Note: the PDK is modified. The flow below ran on IHP SG13G2 with a modified .lib file, in which the cells' delays, pin capacitances and power were randomly rescaled. The results are therefore not those of the original IHP SG13G2. The other PDK files (.lef, .gds, wire RC) are unchanged.

**src/rtl/scoreboard.sv**
```systemverilog
// Per-register in-flight write counters that produce the decode stall.
// Define SB_WB_BYPASS_EN to release consumers in the retire cycle.
module scoreboard #(
    parameter int NREG  = 32,
    parameter int CNT_W = 2
) (
    input  logic            clk,
    input  logic            reset,
    input  logic            freeze,
    input  logic            dec_valid,
    input  logic [4:0]      dec_ra1,
    input  logic [4:0]      dec_ra2,
    input  logic            dec_use1,
    input  logic            dec_use2,
    input  logic [4:0]      dec_dst,
    input  logic            dec_wen,
    input  logic            wb_valid,
    input  logic [4:0]      wb_dst,
    input  logic            wb_wen,
    input  logic            kill_valid,
    input  logic [4:0]      kill_dst,
    output logic            stall,
    output logic            issue,
    output logic [NREG-1:0] busy_vec,
    output logic            err
);

    localparam logic [CNT_W-1:0] MAX = {CNT_W{1'b1}};

    logic [CNT_W-1:0] cnt_q [NREG];
    logic [CNT_W-1:0] cnt_d [NREG];
    logic             err_q;
    logic             err_d;
    logic [NREG-1:0]  uf;
    logic             wb_hit;
    logic             dst_full;

    assign wb_hit = wb_valid && wb_wen;

    function automatic logic busy_f(input logic [4:0] r);
        logic hit;
        hit = (r != 5'd0) && (cnt_q[r] != '0);
`ifdef SB_WB_BYPASS_EN
        // Write-first regfile lets the last pending write forward now.
        if (cnt_q[r] == CNT_W'(1) && wb_hit && wb_dst == r) begin
            hit = 1'b0;
        end
`endif
        return hit;
    endfunction

    assign dst_full = dec_wen && (dec_dst != 5'd0) && (cnt_q[dec_dst] == MAX);

    assign stall = dec_valid && ((dec_use1 && busy_f(dec_ra1)) ||
                                 (dec_use2 && busy_f(dec_ra2)) ||
                                 dst_full);

    assign issue = dec_valid && !stall && !freeze;

    assign uf[0]       = 1'b0;
    assign cnt_d[0]    = '0;
    assign busy_vec[0] = 1'b0;

    for (genvar g = 1; g < NREG; g++) begin : g_cnt
        logic           inc;
        logic           dwb;
        logic           dkl;
        logic [CNT_W:0] up;
        logic [CNT_W:0] dn;

        assign inc = issue && dec_wen && (dec_dst == 5'(g));
        assign dwb = wb_hit && (wb_dst == 5'(g));
        assign dkl = kill_valid && (kill_dst == 5'(g));
        assign up  = {1'b0, cnt_q[g]} + (CNT_W+1)'(inc);
        assign dn  = (CNT_W+1)'(dwb) + (CNT_W+1)'(dkl);

        assign uf[g]       = up < dn;
        assign cnt_d[g]    = uf[g] ? '0 : CNT_W'(up - dn);
        assign busy_vec[g] = cnt_q[g] != '0;
    end

    assign err_d = err_q | (|uf);
    assign err   = err_q;

    always_ff @(posedge clk) begin
        if (!reset) begin
            for (int r = 0; r < NREG; r++) begin
                cnt_q[r] <= '0;
            end
            err_q <= 1'b0;
        end else begin
            for (int r = 0; r < NREG; r++) begin
                cnt_q[r] <= cnt_d[r];
            end
            err_q <= err_d;
        end
    end

endmodule

```
**config.mk**
```make
export PLATFORM = ihp-sg13g2
export DESIGN_NAME = scoreboard
export DESIGN_NICKNAME = d
export VERILOG_FILES = /design/src/rtl/scoreboard.sv
export SDC_FILE = /design/constraint.sdc
export NUM_CORES = 1
export LEC_CHECK = 0
export BUFFER_PORTS_ARGS = -buffer_cell sg13g2_buf_1
export CAP_MARGIN = 20
export CORE_MARGIN = 22
export CORE_UTILIZATION = 55
export DETAILED_ROUTE_END_ITERATION = 6
export GPL_ROUTABILITY_DRIVEN = 0
export LIB_FILES = /design/modified/sg13g2_stdcell_typ_1p20V_25C.lib
export PLACE_DENSITY = 0.77
export SLEW_MARGIN = 20
export SYNTH_ARGS = -nofsm -noshare
export SYNTH_HDL_FRONTEND = slang
export SYNTH_SLANG_ARGS = --single-unit
```
**constraint.sdc**
```tcl
create_clock -name clk -period 3.6 [get_ports clk]
set_clock_uncertainty 0.05 [all_clocks]
set_input_delay 0.54 -clock clk [delete_from_list [all_inputs] [get_ports clk]]
set_output_delay 0.54 -clock clk [all_outputs]
set_load 0.01 [all_outputs]
```
**ihp-sg13g2_excerpts/config.mk**
```make
# From ihp-sg13g2/config.mk (excerpt)
# The design's config.mk overrides what is set with ?=.
export DONT_USE_CELLS += \
sg13g2_lgcp_1 \
sg13g2_sighold \
sg13g2_slgcp_1 \
sg13g2_dfrbp_2
export IO_PLACER_V ?= Metal2
export IO_PLACER_H ?= Metal3
export MIN_ROUTING_LAYER    ?= Metal2
export MAX_ROUTING_LAYER    ?= Metal5
```
**ihp-sg13g2_excerpts/tech.lef**
```lef
# From ihp-sg13g2/lef/sg13g2_tech.lef (excerpt)
LAYER Metal2
  TYPE ROUTING ;
  DIRECTION VERTICAL ;
  PITCH 0.48 ;
  WIDTH 0.20 ;
END Metal2
LAYER Metal3
  TYPE ROUTING ;
  DIRECTION HORIZONTAL ;
  PITCH 0.42 ;
  WIDTH 0.20 ;
END Metal3
LAYER Metal4
  TYPE ROUTING ;
  DIRECTION VERTICAL ;
  PITCH 0.48 ;
  WIDTH 0.20 ;
END Metal4
LAYER Metal5
  TYPE ROUTING ;
  DIRECTION HORIZONTAL ;
  PITCH 0.42 ;
  WIDTH 0.20 ;
END Metal5
# From ihp-sg13g2/lef/sg13g2_stdcell.lef (excerpt)
SITE CoreSite
  CLASS CORE ;
  SIZE 0.48 BY 3.78 ;
END CoreSite
```
**ihp-sg13g2_excerpts/setRC.tcl**
```tcl
# From ihp-sg13g2/setRC.tcl (excerpt)
# kohm/um and pF/um, for estimates until the routed wires are extracted.
set_layer_rc -layer Metal2 -resistance 2.53519E-03 -capacitance 1.69121E-04
set_layer_rc -layer Metal3 -resistance 1.54329E-03 -capacitance 1.82832E-04
set_layer_rc -layer Metal4 -resistance 6.31424E-04 -capacitance 1.66454E-04
set_layer_rc -layer Metal5 -resistance 6.84051E-04 -capacitance 8.57431E-05
set_wire_rc -signal -resistance 2.07259E-03 -capacitance 1.73072E-04
set_wire_rc -clock -resistance 2.48603E-03 -capacitance 1.44812E-04
```
**ihp-sg13g2_excerpts/modified/cells.lib**
```liberty
/* modified .lib: these are not the original PDK's values */
/* An excerpt, not the whole library; the values are the modified ones that the flow read. Cells:
   for some kinds of gate, the type with the most total area after synthesis of run 1. It also
   covers part of the worst setup path after synthesis of run 1. Delay tables are given for some
   arcs of that path, cut to the rows and columns near its slews and loads. Where several tables fit
   an arc's edges, the slowest sets its delay; tables that set no delay on this path are left out.
   Further tables are examples, with their first few index points only. Everything else is left out.
   */
/* /design/modified/sg13g2_stdcell_typ_1p20V_25C.lib (modified) */
library (sg13g2_stdcell_typ_1p20V_25C) {
  delay_model : table_lookup;
  capacitive_load_unit (1,pf);
  leakage_power_unit : "1pW";
  time_unit : "1ns";
  voltage_unit : "1V";
  input_threshold_pct_fall : 50;
  input_threshold_pct_rise : 50;
  nom_voltage : 1.2;
  output_threshold_pct_fall : 50;
  output_threshold_pct_rise : 50;
  slew_lower_threshold_pct_fall : 20;
  slew_lower_threshold_pct_rise : 20;
  slew_upper_threshold_pct_fall : 80;
  slew_upper_threshold_pct_rise : 80;
  power_lut_template (POWER_7x7ds1) {
    variable_1 : input_transition_time;
    variable_2 : total_output_net_capacitance;
  }
  lu_table_template (TIMING_DELAY_7x7ds1) {
    variable_1 : input_net_transition;
    variable_2 : total_output_net_capacitance;
  }
  power_lut_template (passive_POWER_7x1ds1) {
    variable_1 : input_transition_time;
  }
  cell (sg13g2_a21oi_1) {
    area : 9.072;
    cell_leakage_power : 136.228;
    pin (Y) {
      direction : "output";
      function : "!((A1*A2)+B1)";
      timing () {
        related_pin : "A2";
        timing_sense : negative_unate;
        timing_type : combinational;
        cell_fall (TIMING_DELAY_7x7ds1) {
          index_1 ("0.0186, 0.0966");
          index_2 ("0.001, 0.0234");
          values ( \
            "0.0555325, 0.175569", \
            "0.092107, 0.22299" \
          );
        }
      }
    }
    pin (A1) {
      direction : "input";
      capacitance : 0.00382768;
    }
    pin (A2) {
      direction : "input";
      capacitance : 0.00387285;
    }
    pin (B1) {
      direction : "input";
      capacitance : 0.00365543;
    }
  }
  cell (sg13g2_and2_1) {
    area : 9.072;
    cell_leakage_power : 163.756;
    pin (X) {
      direction : "output";
      function : "(A*B)";
    }
    pin (A) {
      direction : "input";
      capacitance : 0.00383927;
    }
    pin (B) {
      direction : "input";
      capacitance : 0.00382954;
    }
  }
  cell (sg13g2_and3_2) {
    area : 12.7008;
    pin (X) {
      direction : "output";
      function : "(A*B*C)";
      timing () {
        related_pin : "B";
        timing_sense : positive_unate;
        timing_type : combinational;
        cell_fall (TIMING_DELAY_7x7ds1) {
          index_1 ("0.0966, 0.174");
          index_2 ("0.001, 0.0468");
          values ( \
            "0.189352, 0.296504", \
            "0.235166, 0.345635" \
          );
        }
      }
    }
    pin (A) {
      direction : "input";
      capacitance : 0.00385723;
    }
    pin (B) {
      direction : "input";
      capacitance : 0.00381118;
    }
    pin (C) {
      direction : "input";
      capacitance : 0.00381704;
    }
  }
  cell (sg13g2_buf_1) {
    area : 7.2576;
    cell_leakage_power : 135.69;
    pin (X) {
      direction : "output";
      function : "A";
    }
    pin (A) {
      direction : "input";
      capacitance : 0.00264817;
    }
  }
  cell (sg13g2_buf_8) {
    area : 23.5872;
    pin (X) {
      direction : "output";
      function : "A";
      timing () {
        related_pin : "A";
        timing_sense : positive_unate;
        timing_type : combinational;
        cell_rise (TIMING_DELAY_7x7ds1) {
          index_1 ("0.0186, 0.0966, 0.174");
          index_2 ("0.001, 0.1872, 0.312");
          values ( \
            "0.0804534, 0.185344, 0.248512", \
            "0.134897, 0.241481, 0.304435", \
            "0.170317, 0.279729, 0.342547" \
          );
        }
      }
    }
    pin (A) {
      direction : "input";
      capacitance : 0.010022;
    }
  }
  cell (sg13g2_dfrbpq_1) {
    area : 48.9888;
    cell_leakage_power : 755.564;
    pin (Q) {
      direction : "output";
      function : "IQ";
      timing () {
        related_pin : "CLK";
        timing_sense : non_unate;
        timing_type : rising_edge;
        cell_rise (TIMING_DELAY_7x7ds1) {
          index_1 ("0.0186, 0.0966, 0.174");
          index_2 ("0.001, 0.0234, 0.039");
          values ( \
            "0.296993, 0.420956, 0.503257", \
            "0.368378, 0.493434, 0.575955", \
            "0.417149, 0.541975, 0.624475" \
          );
        }
      }
    }
    pin (CLK) {
      direction : "input";
      capacitance : 0.00293586;
      internal_power () {
        rise_power (passive_POWER_7x1ds1) {
          index_1 ("0.0186, 0.0966, 0.174");
          values ( \
            "0.0157969, 0.0152445, 0.0152823" \
          );
        }
      }
    }
    pin (D) {
      direction : "input";
      capacitance : 0.0015048;
    }
    pin (RESET_B) {
      direction : "input";
      capacitance : 0.00539186;
    }
    ff (IQ,IQN) {
      clear : "RESET_B'";
      clocked_on : "CLK";
      next_state : "D";
    }
  }
  cell (sg13g2_inv_1) {
    area : 5.4432;
    cell_leakage_power : 100.805;
    pin (Y) {
      direction : "output";
      function : "!(A)";
      timing () {
        related_pin : "A";
        timing_sense : negative_unate;
        timing_type : combinational;
        cell_rise (TIMING_DELAY_7x7ds1) {
          index_1 ("0.0186, 0.0966, 0.174");
          index_2 ("0.001, 0.0234, 0.039");
          values ( \
            "0.024472, 0.101027, 0.152483", \
            "0.0474017, 0.151581, 0.205087", \
            "0.0588566, 0.191626, 0.251372" \
          );
        }
      }
    }
    pin (A) {
      direction : "input";
      capacitance : 0.0030395;
    }
  }
  cell (sg13g2_mux4_1) {
    area : 38.1024;
    cell_leakage_power : 562.62;
    pin (X) {
      direction : "output";
      function : "(A0*(!S0*!S1))+(A1*(S0*!S1))+(A2*(!S0*S1))+(A3*(S0*S1))";
      timing () {
        related_pin : "S0";
        timing_sense : negative_unate;
        timing_type : combinational;
        when : "(A2 * !A3 * S1)";
        cell_fall (TIMING_DELAY_7x7ds1) {
          index_1 ("0.0186, 0.0966");
          index_2 ("0.001, 0.0234, 0.039");
          values ( \
            "0.239647, 0.339208, 0.388686", \
            "0.288346, 0.387734, 0.437345" \
          );
        }
      }
    }
    pin (A0) {
      direction : "input";
      capacitance : 0.00420142;
    }
    pin (A1) {
      direction : "input";
      capacitance : 0.00416721;
    }
    pin (A2) {
      direction : "input";
      capacitance : 0.00419939;
    }
    pin (A3) {
      direction : "input";
      capacitance : 0.00429264;
    }
    pin (S0) {
      direction : "input";
      capacitance : 0.0124557;
    }
    pin (S1) {
      direction : "input";
      capacitance : 0.00757726;
    }
  }
  cell (sg13g2_nand2_1) {
    area : 7.2576;
    cell_leakage_power : 139.742;
    pin (Y) {
      direction : "output";
      function : "!(A*B)";
    }
    pin (A) {
      direction : "input";
      capacitance : 0.00297251;
    }
    pin (B) {
      direction : "input";
      capacitance : 0.00306746;
    }
  }
  cell (sg13g2_nand3_1) {
    area : 9.072;
    pin (Y) {
      direction : "output";
      function : "!(A*B*C)";
      timing () {
        related_pin : "C";
        timing_sense : negative_unate;
        timing_type : combinational;
        cell_fall (TIMING_DELAY_7x7ds1) {
          index_1 ("0.174, 0.3294, 0.6408");
          index_2 ("0.001, 0.0234");
          values ( \
            "0.195782, 0.490359", \
            "0.241568, 0.579041", \
            "0.301309, 0.725925" \
          );
        }
      }
    }
    pin (A) {
      direction : "input";
      capacitance : 0.00296616;
    }
    pin (B) {
      direction : "input";
      capacitance : 0.00309977;
    }
    pin (C) {
      direction : "input";
      capacitance : 0.00306855;
    }
  }
  cell (sg13g2_nor2_1) {
    area : 7.2576;
    cell_leakage_power : 170.822;
    pin (Y) {
      direction : "output";
      function : "!(A+B)";
      internal_power () {
        related_pin : "B";
        rise_power (POWER_7x7ds1) {
          index_1 ("0.0186, 0.0966");
          index_2 ("0.001, 0.0234");
          values ( \
            "0.00203968, 0.00242118", \
            "0.00196351, 0.00218989" \
          );
        }
      }
    }
    pin (A) {
      direction : "input";
      capacitance : 0.00340556;
    }
    pin (B) {
      direction : "input";
      capacitance : 0.00326935;
    }
  }
  cell (sg13g2_nor4_2) {
    area : 21.7728;
    pin (Y) {
      direction : "output";
      function : "!(A+B+C+D)";
      timing () {
        related_pin : "D";
        timing_sense : negative_unate;
        timing_type : combinational;
        cell_rise (TIMING_DELAY_7x7ds1) {
          index_1 ("0.174, 0.3294, 0.6408");
          index_2 ("0.001, 0.0468");
          values ( \
            "0.164968, 0.620681", \
            "0.204466, 0.711616", \
            "0.26244, 0.874198" \
          );
        }
      }
    }
    pin (A) {
      direction : "input";
      capacitance : 0.00644995;
    }
    pin (B) {
      direction : "input";
      capacitance : 0.00640322;
    }
    pin (C) {
      direction : "input";
      capacitance : 0.00635271;
    }
    pin (D) {
      direction : "input";
      capacitance : 0.00619805;
    }
  }
  cell (sg13g2_o21ai_1) {
    area : 9.072;
    cell_leakage_power : 248.214;
    pin (Y) {
      direction : "output";
      function : "!((A1+A2)*B1)";
      timing () {
        related_pin : "A1";
        timing_sense : negative_unate;
        timing_type : combinational;
        cell_rise (TIMING_DELAY_7x7ds1) {
          index_1 ("0.0186, 0.0966, 0.174");
          index_2 ("0.001, 0.0234");
          values ( \
            "0.107615, 0.360039", \
            "0.153511, 0.412212", \
            "0.183353, 0.456862" \
          );
        }
      }
    }
    pin (A1) {
      direction : "input";
      capacitance : 0.00360756;
    }
    pin (A2) {
      direction : "input";
      capacitance : 0.00357444;
    }
    pin (B1) {
      direction : "input";
      capacitance : 0.0034343;
    }
  }
  cell (sg13g2_or2_1) {
    area : 9.072;
    cell_leakage_power : 186.13;
    pin (X) {
      direction : "output";
      function : "(A+B)";
      timing () {
        related_pin : "A";
        timing_sense : positive_unate;
        timing_type : combinational;
        cell_rise (TIMING_DELAY_7x7ds1) {
          index_1 ("0.0186, 0.0966, 0.174");
          index_2 ("0.001, 0.0234, 0.039");
          values ( \
            "0.0665127, 0.144362, 0.195613", \
            "0.110366, 0.188833, 0.240147", \
            "0.138646, 0.21814, 0.269405" \
          );
        }
      }
    }
    pin (A) {
      direction : "input";
      capacitance : 0.00244406;
    }
    pin (B) {
      direction : "input";
      capacitance : 0.00227415;
    }
  }
  cell (sg13g2_tiehi) {
    area : 7.2576;
    cell_leakage_power : 132.971;
    pin (L_HI) {
      direction : "output";
      function : "1";
    }
  }
  cell (sg13g2_xnor2_1) {
    area : 14.5152;
    cell_leakage_power : 294.098;
    pin (Y) {
      direction : "output";
      function : "!(A^B)";
      timing () {
        related_pin : "A";
        timing_sense : non_unate;
        timing_type : combinational;
        cell_rise (TIMING_DELAY_7x7ds1) {
          index_1 ("0.0186, 0.0966");
          index_2 ("0.001, 0.0234");
          values ( \
            "0.0679951, 0.233019", \
            "0.102422, 0.273229" \
          );
        }
      }
      internal_power () {
        related_pin : "B";
        rise_power (POWER_7x7ds1) {
          index_1 ("0.0186, 0.0966, 0.174");
          index_2 ("0.001, 0.0234, 0.039");
          values ( \
            "0.00890922, 0.00887219, 0.00867007", \
            "0.00853157, 0.00870813, 0.00866523", \
            "0.00853782, 0.00872375, 0.00866216" \
          );
        }
      }
    }
    pin (A) {
      direction : "input";
      capacitance : 0.0069148;
    }
    pin (B) {
      direction : "input";
      capacitance : 0.00625862;
    }
  }
}
```
# results with the modified .lib
Word level (Yosys, flattened, before mapping)
Memories as Yosys holds them, arrays and structs flattened.
Index checks and enable logic that the tools add are counted.

storage, ports and cells
  register bits after elaboration = 1
  output and inout port bits = 35
  input bits = 35
  memory bits (writable) = 64
  word-level logic and storage cells = 463
  memories = 1

operators by class
  equality and inequality tests = 94
  magnitude comparators = 31
  muxes and demuxes = 65
  $add $sub $neg = 93
  bitwise logic cells = 33
  reductions and logical operators = 145

memories
  memory  words  width  rd ports  clocked after memory_dff  wr ports  line  text
  cnt_q   32     2      34        0                         32        30    logic [CNT_W-1:0] cnt_q [NREG];

operators by type and width
  operator                                                          number
  5-bit == test (second input constant)                             48
  2-bit two-way mux                                                 63
  5-bit by 4-bit == test with 1-bit output (second input constant)  24
  1-bit logical AND                                                 104
  2-bit by 1-bit adder with 3-bit output                            31
  3-bit by 2-bit < comparator with 1-bit output                     31
  2-bit nonzero test                                                33
  1-bit by 1-bit adder with 2-bit output                            31
  2-bit subtractor                                                  31
  5-bit by 3-bit == test with 1-bit output (second input constant)  12
  1-bit OR                                                          33
  31-bit OR reduction                                               1
  5-bit by 2-bit == test with 1-bit output (second input constant)  6
  5-bit by 1-bit == test with 1-bit output (second input constant)  3
  5-bit nonzero test                                                3
  2-bit == test (second input constant)                             1
  1-bit zero test                                                   2
  1-bit logical OR                                                  2
  1-bit two-way mux                                                 2

Longest topological paths before layout
Gate-level depths: netlist of run 1.
An unclocked memory read counts as a cell.

  word-level depth = 16
  gate-level depth with buffers = 16
  depth with buffers taken out = 12

Worst setup path before layout of run 1
OpenSTA, ideal clock, no wires.

  kind = input to register
  start point = in dec_dst[3]
  end point = reg err_q (netlist: err)
  stages on the path = 14
  setup time = 0.265 ns
  arrival time = 3.489 ns
  setup slack = -0.204 ns
  path buffers = 3
  cell sequence = buf_8 mux4_1 a22oi_1 nand4_1 and3_2 buf_2 nor3_1 nand3_1 buf_1 nand4_1 nand4_1 nor4_2 and4_1 a21oi_1

on the way
  word-level cells in the longest chain between the ends = 14
  elaborated cells on any way between the ends = 137
  those cells by class = 31 x add/sub; 31 x order compare; 32 x eq/ne; 1 x bitwise; 41 x reduce/logical; 1 x memory

RTL lines
  what                                                          line  text
  start, declared                                               15    input logic [4:0] dec_dst,
  memory read 32 x 2 bit or 5-bit nonzero test (tied branches)  -
  2-bit == test or 1-bit logical AND (tied branches)            52    assign dst_full = dec_wen && (dec_dst != 5'd0) && (cnt_q[dec_dst] == MAX);
  1-bit logical AND                                             52
  1-bit logical OR                                              55    (dec_use2 && busy_f(dec_ra2)) ||
  1-bit logical AND                                             54    assign stall = dec_valid && ((dec_use1 && busy_f(dec_ra1)) ||
  1-bit zero test                                               58    assign issue = dec_valid && !stall && !freeze;
  1-bit logical AND (2 in series)                               58
  1-bit logical AND (2 in series)                               71    assign inc = issue && dec_wen && (dec_dst == 5'(g));
  2-bit by 1-bit adder with 3-bit output                        74    assign up = {1'b0, cnt_q[g]} + (CNT_W+1)'(inc);
  3-bit by 2-bit < comparator with 1-bit output                 77    assign uf[g] = up < dn;
  31-bit OR reduction (*)                                       82    assign err_d = err_q | (|uf);
  1-bit OR (*)                                                  82
  end signal, assigned                                          95    err_q <= err_d;
  end, declared                                                 32    logic err_q;

Every way passes the cells marked *; elsewhere a longest branch is shown, timed or not.
A chain may end at the register's enable or synchronous reset.

Use of the excerpt's cells after synthesis of run 1
instances and area
  cell                           number  area of all instances (um^2)
  dfrbpq_1                       63      3,086.3
  nor2_1                         165     1,197.5
  xnor2_1                        60      870.9
  mux4_1                         22      838.3
  nand2_1                        105     762.0
  a21oi_1                        65      589.7
  o21ai_1                        57      517.1
  nand3_1                        50      453.6
  buf_1                          58      420.9
  and2_1                         36      326.6
  inv_1                          52      283.0
  buf_8                          9       212.3
  or2_1                          22      199.6
  nor4_2                         2       43.5
  and3_2                         1       12.7
  tiehi                          1       7.3
  types not in the excerpt (23)  364     4,297.6
  total                          1,132   14,118.9

Slew, load and delay along the worst setup path after synthesis of run 1
OpenSTA, ideal clock, no wires.

launch
  kind = input to register
  arrival at the input port = 0.5400 ns

arcs
  cell     pins     edges         slew at the input (ns)  load (pF)  cell delay (ns)  arrival at the output (ns)
  buf_8    A -> X   rise -> rise  0.0000                  0.0673     0.1047           0.6447
  mux4_1   S0 -> X  rise -> fall  0.0659                  0.0039     0.2819           0.9266
  a22oi_1  A2 -> Y  fall -> rise  0.0513                  0.0032     0.1106           1.0371
  nand4_1  D -> Y   rise -> fall  0.0909                  0.0037     0.2529           1.2901
  and3_2   B -> X   fall -> fall  0.1695                  0.0065     0.2458           1.5359
  buf_2    A -> X   fall -> fall  0.0506                  0.0367     0.1790           1.7149
  nor3_1   A -> Y   fall -> rise  0.0977                  0.0032     0.1931           1.9080
  nand3_1  C -> Y   rise -> fall  0.1859                  0.0026     0.2208           2.1288
  buf_1    A -> X   fall -> fall  0.1195                  0.0365     0.2562           2.3849
  nand4_1  D -> Y   fall -> rise  0.1722                  0.0032     0.1888           2.5737
  nand4_1  C -> Y   rise -> fall  0.1317                  0.0060     0.3026           2.8763
  nor4_2   D -> Y   fall -> rise  0.2269                  0.0038     0.2076           3.0840
  and4_1   C -> X   rise -> rise  0.1911                  0.0039     0.3207           3.4046
  a21oi_1  A2 -> Y  rise -> fall  0.0734                  0.0015     0.0842           3.4888

end of the path
  arrival time = 3.4888 ns
  required time = 3.2853 ns
  setup slack = -0.2035 ns

# results with the modified .lib
==> results of run 1 <==
-- worst max-delay path, cell delays in order, from the launching register on --
cell	delay, ps
dfrbpq_2	390
buf_1	220
mux4_1	320
a22oi_1	130
nand4_1	220
and3_2	300
buf_1	220
buf_1	210
nor3_1	250
nand3_1	380
nand4_1	280
nand4_1	400
nor4_2	330
and4_1	380
a21oi_1	120
-- stage by stage --
stage	cell area, sq um	std cells	setup TNS [ps]
floorplan	14600	1194	-53.0
global placement	17500	1601	-17930
detailed placement	17500	1603	-29110
CTS	19000	1660	-5030
global route	19400	1676	-22620
finish	19400	1676	-15980
-- power groups by stage --
stage	clock, mW	sequential, mW	combinational [mW]
2_1_floorplan	0	1.38	0.195
3_3_place_gp	0	1.38	0.289
3_5_place_dp	0	1.38	0.295
4_1_cts	0.884	1.36	0.319
5_1_grt	0.920	1.36	0.370
6_report	0.891	1.36	0.354
-- synth_stat cells (2+ instances only) --
| cell | count | share of area |
|---|---|---|
| nand4_1 | 27 | 0.021 |
| nor2b_1 | 22 | 0.014 |
| buf_1 | 58 | 0.030 |
| nor4_2 | 2 | 0.0031 |
| and4_1 | 7 | 0.0072 |
| nand3b_1 | 13 | 0.012 |
| or2_1 | 22 | 0.014 |
| a21o_1 | 9 | 0.0081 |
| buf_4 | 22 | 0.023 |
| and3_1 | 15 | 0.013 |
| inv_1 | 52 | 0.020 |
| xor2_1 | 28 | 0.029 |
| a221oi_1 | 17 | 0.017 |
| nand2_2 | 2 | 0.0015 |
| nand2_1 | 105 | 0.054 |
| or3_1 | 5 | 0.0045 |
| o21ai_1 | 57 | 0.037 |
| nor3_2 | 2 | 0.0023 |
| nor4_1 | 21 | 0.016 |
| mux4_1 | 22 | 0.059 |
| and2_1 | 36 | 0.023 |
| nand2b_1 | 35 | 0.022 |
| buf_8 | 9 | 0.015 |
| nor2_1 | 165 | 0.085 |
| mux2_1 | 26 | 0.033 |
| nor3_1 | 49 | 0.031 |
| or4_1 | 6 | 0.0062 |
| a22oi_1 | 20 | 0.015 |
| a21oi_1 | 65 | 0.042 |
| dfrbpq_1 | 63 | 0.22 |
| xnor2_1 | 60 | 0.062 |
| buf_2 | 17 | 0.011 |
| inv_2 | 2 | 0.0010 |
| nor2_2 | 17 | 0.013 |
| nand3_1 | 50 | 0.032 |
-- routing by layer --
layer,global-route usage,up-vias,share of wire
Metal5,0.000667,-,0.020
Metal4,0.0204,142,0.16
Metal3,0.223,1223,0.40
Metal2,0.348,4948,0.42
Metal1,-,4956,-
-- timing repair --
| item | in CTS | in global routing |
|---|---|---|
| gates resized for setup | 78 | 63 |
| setup buffers | 48 | 36 |
| pin swaps | 54 | 63 |
| setup endpoints to repair | 58 | 61 |
| endpoints found under the hold margin | 0 | 0 |
-- registers in the layout, indices dropped and copies added, names as in the netlist --
name and cells:
cnt_q 62, err 1
-- kinds of logic (layout without fill, tap and decap cells) --
logic type      after synthesis  count (layout)  share of synthesized area
mux                          48              48                     0.0928
buf+inv                     160             642                     0.0995
compound gates              168             168                      0.119
other cells                   2              64                    0.00103
xor+xnor                     88              88                     0.0905
flops                        63              63                      0.219
simple gates                603             603                      0.378
-- how the worst max path moves through the flow --
stage	to	slack, ps	cells after the start
global placement	err	-940	14
detailed placement	err	-1040	16
finish	err	-860	14
CTS	err	-430	17
floorplan	err	-50	15
global route	err	-1020	14
-- layout make-up --
cell class,instances,share of cell area
flip-flops and latches,63,0.160
repair buffers,570,0.251
inverters,54,0.0156
clock buffers,18,0.0391
multi-input cells,907,0.511
tie cells,64,0.0239
==> impl_metrics.env, run 1 <==
export IMPL_status="complete, but fails checks"
export IMPL_violations="fanout limit, setup timing"
export IMPL_drv_fanout=1
export IMPL_fillers=1040
export IMPL_drt_iter0_drc=1294
export IMPL_wl_um=50600
export IMPL_die_w_um=204
export IMPL_r2r_end="err"
export IMPL_drc=0
export IMPL_seq_power_share=0.523
export IMPL_portBuffers=68
export IMPL_ff2ff_setup_slack_ps=-860
export IMPL_r2r_start="cnt_q[7][0]"
export IMPL_clock_fmax_mhz=224
export IMPL_ctsHoldBuffers=0
export IMPL_crit_arrival_ps=4640
export IMPL_clockPowerShare=0.342
export IMPL_num_antenna_cells=0
export IMPL_max_slew_margin=0.731
export IMPL_wl_per_cell_um=30.2
export IMPL_maxSlewViolCount=0
export IMPL_yosys_register_bits=63
export IMPL_fin_util=0.764
export IMPL_p_per_area_nw_per_um2=135
export IMPL_multi_input_area_sq_um=9910
export IMPL_route_metal4_wl_um=8000
export IMPL_synthCells=1132
export IMPL_power_switching_uw=525
export IMPL_synth_warnings=1
export IMPL_h_tree_depth=4
export IMPL_timing_final_crit_period_ps=4460
export IMPL_coreArea_sq_um=25400
export IMPL_final_hold_viol_count=0
export IMPL_synth_ff_type="dfrbpq_1"
export IMPL_insertion_delay_ps=490
export IMPL_die_h_um=204
export IMPL_total_power_mw=2.61
export IMPL_antenna_left=0
export IMPL_start_kind="flop"
export IMPL_reg2regPathDepth=14
export IMPL_netlist_area_sq_um=14100
export IMPL_drive_above_1_share=0.138
export IMPL_hold_depth=2
export IMPL_min_path_type="input pin to flop"
export IMPL_drt_first_pass_iters=5
export IMPL_p_comb_frac=0.136
export IMPL_pre_cts_ws_ps=-1040
export IMPL_ir_drop_v=0.00823
export IMPL_num_vias=11300
export IMPL_crit_fanout=4
export IMPL_grt_total_usage=0.144
export IMPL_cts_sinks=63
export IMPL_grt_max_degree=17
export IMPL_p_int_mw=2.08
export IMPL_worstSetupPathType="flop to flop"
export IMPL_grt_pass1_vias=9679
export IMPL_worst_hold_startpoint="reset"
export IMPL_die_area_sq_um=41700
export IMPL_grt_antenna_before_repair=0
export IMPL_drv_cap=0
export IMPL_syn2layout_area_growth_pct=37.4
export IMPL_tritoncts="done"
export IMPL_cts_max_path_buffers=2
export IMPL_layout_nets=1712
export IMPL_start_util=0.556
export IMPL_layout_common_cells="442 x buf_1, 154 x nor2_1, 98 x nand2_1"
export IMPL_synth_cell_types=39
export IMPL_setup_viol=60
export IMPL_seq_area_frac_synth=0.219
export IMPL_cts_root_buffer="buf_8"
export IMPL_vias_per_cell=6.72
export IMPL_sw_frac_of_total=0.201
export IMPL_grt_ovfl_total=0
export IMPL_startpoint="cnt_q[7][0]"
export IMPL_p_leak_nw=976
export IMPL_cts_buffers=17
export IMPL_wl_metal2_um=21100
export IMPL_fin_crit_sh=1.24
export IMPL_grt_pass1_wl_um=68000
export IMPL_hpwl_um=36400
export IMPL_syn_area_per_cell_sq_um=12.5
export IMPL_rsz0062_at_grt="true"
export IMPL_pin_count=70
export IMPL_final_common_cell="buf_1"
export IMPL_hold_slack_ps=576
export IMPL_metal3_length_um=20500
export IMPL_num_tap_cells=0
export IMPL_min_to="cnt_q[1][0]"
export IMPL_seq_area_sq_um=3100
export IMPL_clkSlewWorstSetupHoldPaths_ps=50
export IMPL_setup_ws_ps=-862
export IMPL_end_kind="flop"
export IMPL_fp_row_count=42
export IMPL_worst_slew_pin_slew_ps=673
export IMPL_cp_required_ps=3780
(Power assumes the default switching activity.)
==> run 2, diff against run 1 <==
--- a/config.mk
+++ b/config.mk
@@ -13,6 +13,7 @@
 export GPL_ROUTABILITY_DRIVEN = 0
 export LIB_FILES = /design/modified/sg13g2_stdcell_typ_1p20V_25C.lib
 export PLACE_DENSITY = 0.77
+export SETUP_SLACK_MARGIN = 0.15
 export SLEW_MARGIN = 20
 export SYNTH_ARGS = -nofsm -noshare
 export SYNTH_HDL_FRONTEND = slang
# results with the modified .lib
==> run 2 against run 1 <==
The run still ends with fanout limit, setup timing unresolved. Via count fell by 2.2%. Core utilization rose by 0.32 points. Combinational power barely moved. Wire length fell by 3.1%. First-iteration DRC count fell by 11%. Critical path depth rose by 3. Sequential power barely moved. Largest cell class unchanged. Highest routed layer unchanged.
==> impl_metrics.env, run 2 (synthesis results as in run 1) <==
export IMPL_wl_um=49000
export IMPL_cp_slowest_cell="dfrbpq_2"
export IMPL_rsz0062_at_grt="true"
export IMPL_multi_input_area_sq_um=9940
export IMPL_status="complete, but fails checks"
export IMPL_final_hold_viol_count=0
export IMPL_maxSlewViolCount=0
export IMPL_placed_cell_area_sq_um=17300
export IMPL_crit_path_frequent_cell="buf_1"
export IMPL_cts_root_buffer="buf_8"
export IMPL_fin_util=0.767
export IMPL_p_per_area_nw_per_um2=133
export IMPL_cts_sinks=63
export IMPL_ir_drop_v=0.00896
export IMPL_path_cells="nor2_2 -> mux4_1 -> a221oi_1 -> nand3b_1 -> buf_1 -> buf_1 -> a22oi_1 -> buf_2 -> buf_8 -> nand3_1 -> buf_2 -> buf_8 -> o21ai_1 -> nor2_1 -> o21ai_1 -> buf_1 -> and3_1"
export IMPL_ff2ff_setup_slack_ps=-790
export IMPL_grt_pass1_vias=9595
export IMPL_grt_antenna_before_repair=0
export IMPL_tritoncts="done"
export IMPL_drt_first_pass_iters=5
export IMPL_portBuffers=68
export IMPL_fin_cells=1669
export IMPL_hpwl_um=36300
export IMPL_grt_pass1_wl_um=67700
export IMPL_metal3_length_um=19000
export IMPL_drc=0
export IMPL_fillers=1064
export IMPL_cts_buffers=17
export IMPL_r2r_start="cnt_q[7][0]"
export IMPL_insertion_delay_ps=510
export IMPL_clkSlewWorstSetupHoldPaths_ps=50
export IMPL_pin_count=70
export IMPL_die_w_um=204
export IMPL_drt_iter0_drc=1151
export IMPL_seq_area_sq_um=3110
export IMPL_worstSetupPathType="flop to flop"
export IMPL_die_h_um=204
export IMPL_hold_slack_ps=495
export IMPL_grt_max_degree=17
export IMPL_start_util=0.556
export IMPL_layout_nets=1705
export IMPL_h_tree_depth=4
export IMPL_critPathMaxStageDelay_ps=380
export IMPL_min_path_type="input pin to flop"
export IMPL_grt_ovfl_total=0
export IMPL_r2r_end="cnt_q[28][0]"
export IMPL_timing_final_crit_period_ps=4390
export IMPL_cp_required_ps=3800
export IMPL_max_slew_margin=0.712
export IMPL_route_metal4_wl_um=8070
export IMPL_drv_cap=0
export IMPL_end_kind="flop"
export IMPL_layout_common_cells="431 x buf_1, 148 x nor2_1, 98 x nand2_1"
export IMPL_num_vias=11000
export IMPL_wl_metal2_um=20800
export IMPL_violations="fanout limit, setup timing"
export IMPL_drive_above_1_share=0.151
export IMPL_setup_viol=52
export IMPL_coreArea_sq_um=25400
export IMPL_largest_register="cnt_q"
export IMPL_worst_hold_startpoint="reset"
export IMPL_reg2regPathDepth=17
export IMPL_setup_ws_ps=-794
export IMPL_crit_fanout=5
export IMPL_min_to="cnt_q[1][0]"
export IMPL_die_area_sq_um=41700
export IMPL_antenna_left=0
export IMPL_vias_per_cell=6.60
export IMPL_final_common_cell="buf_1"
export IMPL_wl_per_cell_um=29.4
export IMPL_clock_fmax_mhz=228
export IMPL_p_leak_nw=958
export IMPL_start_kind="flop"
export IMPL_grt_total_usage=0.143
export IMPL_placed_cells=1569
export IMPL_fin_area_sq_um=19500
export IMPL_cts_max_path_buffers=2
export IMPL_crit_arrival_ps=4590
export IMPL_largest_reg_flops=62
export IMPL_syn2layout_area_growth_pct=37.9
export IMPL_num_antenna_cells=0
export IMPL_fin_crit_sh=1.22
export IMPL_hold_depth=2
export IMPL_num_tap_cells=0
export IMPL_worst_slew_pin_slew_ps=723
export IMPL_drv_fanout=1
export IMPL_fp_row_count=42
==> run 2: cell count changes in the layout (fill, tap and decap cells not counted), moves of 7 or more <==
cell	change
buf_1	-11
dfrbpq_2	+7
buf_2	-11
buf_4	+11
dfrbpq_1	-7
==> run 2: layout make-up <==
type,instances,share of cell area
Sequential cell,63,0.160
Timing Repair Buffer,563,0.251
Inverter,54,0.0157
Tie cell,64,0.0238
Clock buffer,18,0.0389
Multi-Input combinational cell,907,0.511
==> run 2: routing by layer <==
| metal | vias up | part of all wire | GRT usage |
|---|---|---|---|
| Metal1 | 4942 | - | - |
| Metal2 | 4830 | 0.43 | 0.357 |
| Metal3 | 1153 | 0.39 | 0.209 |
| Metal4 | 98 | 0.16 | 0.0195 |
| Metal5 | - | 0.022 | 0.00484 |
==> run 2: per-stage QoR <==
| step | total power, mW | setup TNS (ps) | setup slack (ps) |
|---|---|---|---|
| floorplan | 1.58 | -11.5 | -11.5 |
| global route | 2.65 | -27850 | -962 |
| global placement | 1.67 | -18970 | -1030 |
| finish | 2.59 | -17470 | -794 |
| CTS | 2.56 | -3770 | -346 |
| detailed placement | 1.68 | -23590 | -1010 |
==> run 2: timing repair <==
item                                    4_1_cts  5_1_grt
endpoints found under the setup margin       52       65
hold buffers                                  0        0
pin swaps                                    65       58
resized for setup                            89       68
setup buffers                                47       36
hold endpoints to repair                      0        0
==> run 2: how the worst max path moves through the flow <==
stage	from	to	slack [ps]	depth (start not counted)
floorplan	dec_dst[0]	err	-10	13
global placement	dec_dst[1]	err	-1030	15
detailed placement	dec_dst[1]	err	-1010	15
CTS	cnt_q[5][1]	err	-350	14
global route	cnt_q[12][0]	cnt_q[28][0]	-960	17
finish	cnt_q[7][0]	cnt_q[28][0]	-790	17
==> run 2: critical path: cells and delay by family, from the launching register on <==
kind                   cells  cell delay (ps)
AND/OR/NAND/NOR            5             1280
multiplexers               1              290
buffers and inverters      7             1280
AO/OA/AOI/OAI              4              870
flip-flops                 1              380
==> run 2: power by group <==
group	internal (mW)	switching [mW]
Combinational	0.152	0.199
Clock	0.572	0.299
Sequential	1.36	0.00452
Total	2.09	0.502
==> run 3, diff against run 2 <==
--- a/config.mk
+++ b/config.mk
@@ -7,12 +7,15 @@
 export LEC_CHECK = 0
 export BUFFER_PORTS_ARGS = -buffer_cell sg13g2_buf_1
 export CAP_MARGIN = 20
+export CELL_PAD_IN_SITES_DETAIL_PLACEMENT = 1
+export CELL_PAD_IN_SITES_GLOBAL_PLACEMENT = 1
 export CORE_MARGIN = 22
-export CORE_UTILIZATION = 55
+export CORE_UTILIZATION = 44
 export DETAILED_ROUTE_END_ITERATION = 6
 export GPL_ROUTABILITY_DRIVEN = 0
 export LIB_FILES = /design/modified/sg13g2_stdcell_typ_1p20V_25C.lib
-export PLACE_DENSITY = 0.77
+export PLACE_DENSITY_LB_ADDON = 0.1
+export REMOVE_ABC_BUFFERS = 1
 export SETUP_SLACK_MARGIN = 0.15
 export SLEW_MARGIN = 20
 export SYNTH_ARGS = -nofsm -noshare
# results with the modified .lib
==> run 3 against run 2 <==
The run still ends with fanout limit, setup timing unresolved. Count of clock-buffer cells in the layout unchanged. Die area grew 19%. Largest cell class unchanged. Combinational power is 13% higher. Power is 2.7% higher. Clock power grew 3.1%. Register-to-register slack lost 260 ps.
==> impl_metrics.env, run 3 (synthesis results as in run 1) <==
export IMPL_drt_first_pass_iters=5
export IMPL_fin_util=0.642
export IMPL_setup_viol=60
export IMPL_max_slew_margin=0.723
export IMPL_final_common_cell="buf_1"
export IMPL_fillers=2427
export IMPL_placed_cells=1621
export IMPL_grt_total_usage=0.151
export IMPL_route_metal4_wl_um=10400
export IMPL_placed_cell_area_sq_um=17700
export IMPL_r2r_end="err"
export IMPL_grt_antenna_before_repair=0
export IMPL_pin_count=70
export IMPL_start_kind="flop"
export IMPL_cts_root_buffer="buf_8"
export IMPL_worst_slew_pin_slew_ps=695
export IMPL_cts_sinks=63
export IMPL_syn2layout_area_growth_pct=44.7
export IMPL_violations="fanout limit, setup timing"
export IMPL_cts_max_path_buffers=2
export IMPL_num_vias=11800
export IMPL_maxSlewViolCount=0
export IMPL_wl_um=65600
export IMPL_drive_above_1_share=0.180
export IMPL_fin_area_sq_um=20400
export IMPL_fin_cells=1735
export IMPL_rsz0062_at_grt="true"
export IMPL_ir_drop_v=0.00440
export IMPL_drc=0
export IMPL_h_tree_depth=4
export IMPL_worst_hold_startpoint="reset"
export IMPL_crit_fanout=7
export IMPL_wl_per_cell_um=37.8
export IMPL_status="complete, but fails checks"
export IMPL_grt_pass1_vias=10600
export IMPL_clkSlewWorstSetupHoldPaths_ps=50
export IMPL_start_util=0.444
export IMPL_die_h_um=223
export IMPL_layout_nets=1771
export IMPL_hold_depth=2
export IMPL_insertion_delay_ps=520
export IMPL_worstSetupPathType="flop to flop"
export IMPL_metal3_length_um=25300
export IMPL_cp_required_ps=3820
export IMPL_clock_fmax_mhz=215
export IMPL_largest_reg_flops=62
export IMPL_grt_max_degree=17
export IMPL_fin_crit_sh=1.29
export IMPL_end_kind="flop"
export IMPL_grt_pass1_wl_um=81900
export IMPL_setup_ws_ps=-1050
export IMPL_final_hold_viol_count=0
export IMPL_drt_iter0_drc=1221
export IMPL_reg2regPathDepth=15
export IMPL_coreArea_sq_um=31800
export IMPL_largest_register="cnt_q"
export IMPL_hpwl_um=43700
export IMPL_multi_input_area_sq_um=10000
export IMPL_num_tap_cells=0
export IMPL_p_per_area_nw_per_um2=130
export IMPL_fp_row_count=47
export IMPL_min_path_type="input pin to flop"
export IMPL_die_area_sq_um=49800
export IMPL_ff2ff_setup_slack_ps=-1050
export IMPL_layout_common_cells="464 x buf_1, 145 x nor2_1, 99 x buf_2"
export IMPL_min_to="cnt_q[18][0]"
export IMPL_drv_cap=0
export IMPL_die_w_um=223
export IMPL_vias_per_cell=6.80
export IMPL_pre_cts_ws_ps=-1270
export IMPL_tritoncts="done"
export IMPL_num_antenna_cells=0
export IMPL_cts_buffers=17
export IMPL_drv_fanout=1
export IMPL_r2r_start="cnt_q[10][0]"
export IMPL_timing_final_crit_period_ps=4650
export IMPL_p_leak_nw=1160
export IMPL_seq_area_sq_um=3130
export IMPL_portBuffers=68
export IMPL_wl_metal2_um=29800
export IMPL_antenna_left=0
export IMPL_grt_ovfl_total=0
export IMPL_crit_arrival_ps=4870
## run 3: cell count changes in the layout (fill, tap and decap cells not counted), sizes merged
cell	before	now
buf	581	647
## run 3: how the worst max path moves through the flow
| stage | start | to | slack, ps | depth (start not counted) |
|---|---|---|---|---|
| floorplan | dec_ra2[3] | err | -1440 | 11 |
| global placement | dec_dst[0] | err | -1220 | 14 |
| detailed placement | dec_dst[0] | err | -1270 | 14 |
| CTS | cnt_q[7][1] | err | -510 | 16 |
| global route | cnt_q[4][0] | cnt_q[22][1] | -1290 | 15 |
| finish | cnt_q[10][0] | err | -1050 | 15 |
## run 3: per-layer routing
| layer | vias to the layer above | track usage | part of all wire |
|---|---|---|---|
| Metal1 | 5080 | - | - |
| Metal3 | 998 | 0.218 | 0.39 |
| Metal2 | 5701 | 0.386 | 0.45 |
| Metal5 | - | 0 | 0.0016 |
| Metal4 | 18 | 0.0226 | 0.16 |
## run 3: where the power goes
| part | total, mW | switching [mW] | internal, mW |
|---|---|---|---|
| combinational | 0.395 | 0.229 | 0.165 |
| clock | 0.898 | 0.324 | 0.573 |
| sequential | 1.37 | 0.00508 | 1.36 |
## run 3: cell type report
| type | instances | share of cell area |
|---|---|---|
| Timing Repair Buffer | 629 | 0.282 |
| Inverter | 54 | 0.0152 |
| Multi-Input combinational cell | 907 | 0.490 |
| Tie cell | 64 | 0.0227 |
| Clock buffer | 18 | 0.0371 |
| Sequential cell | 63 | 0.153 |
## run 3: stage by stage
| stage | power [mW] | setup TNS, ps | hold slack, ps |
|---|---|---|---|
| after CTS | 2.60 | -8320 | 476 |
| after global routing | 2.72 | -40530 | 476 |
| after detailed placement | 1.70 | -28540 | 705 |
| after floorplan | 1.53 | -46360 | 544 |
| final | 2.66 | -26490 | 474 |
| after global placement | 1.69 | -25160 | 689 |
## run 3: timing repair
action                                  in CTS  in global routing
pin swaps                                   58                 80
endpoints found under the setup margin      62                 65
setup buffers                               62                 34
resized for setup                          130                102
hold buffers                                 0                  0
## run 3: critical path: stages (launching register included)
cell and delay (ps):
dfrbpq_2 400, buf_4 190, mux4_1 240, nand2_1 120
nand4_1 420, and3_2 370, a221oi_1 150, buf_2 220
buf_1 180, nand2_2 180, buf_8 180, o21ai_1 270
nand4_1 570, or4_1 400, nor4_2 310, a21oi_1 150
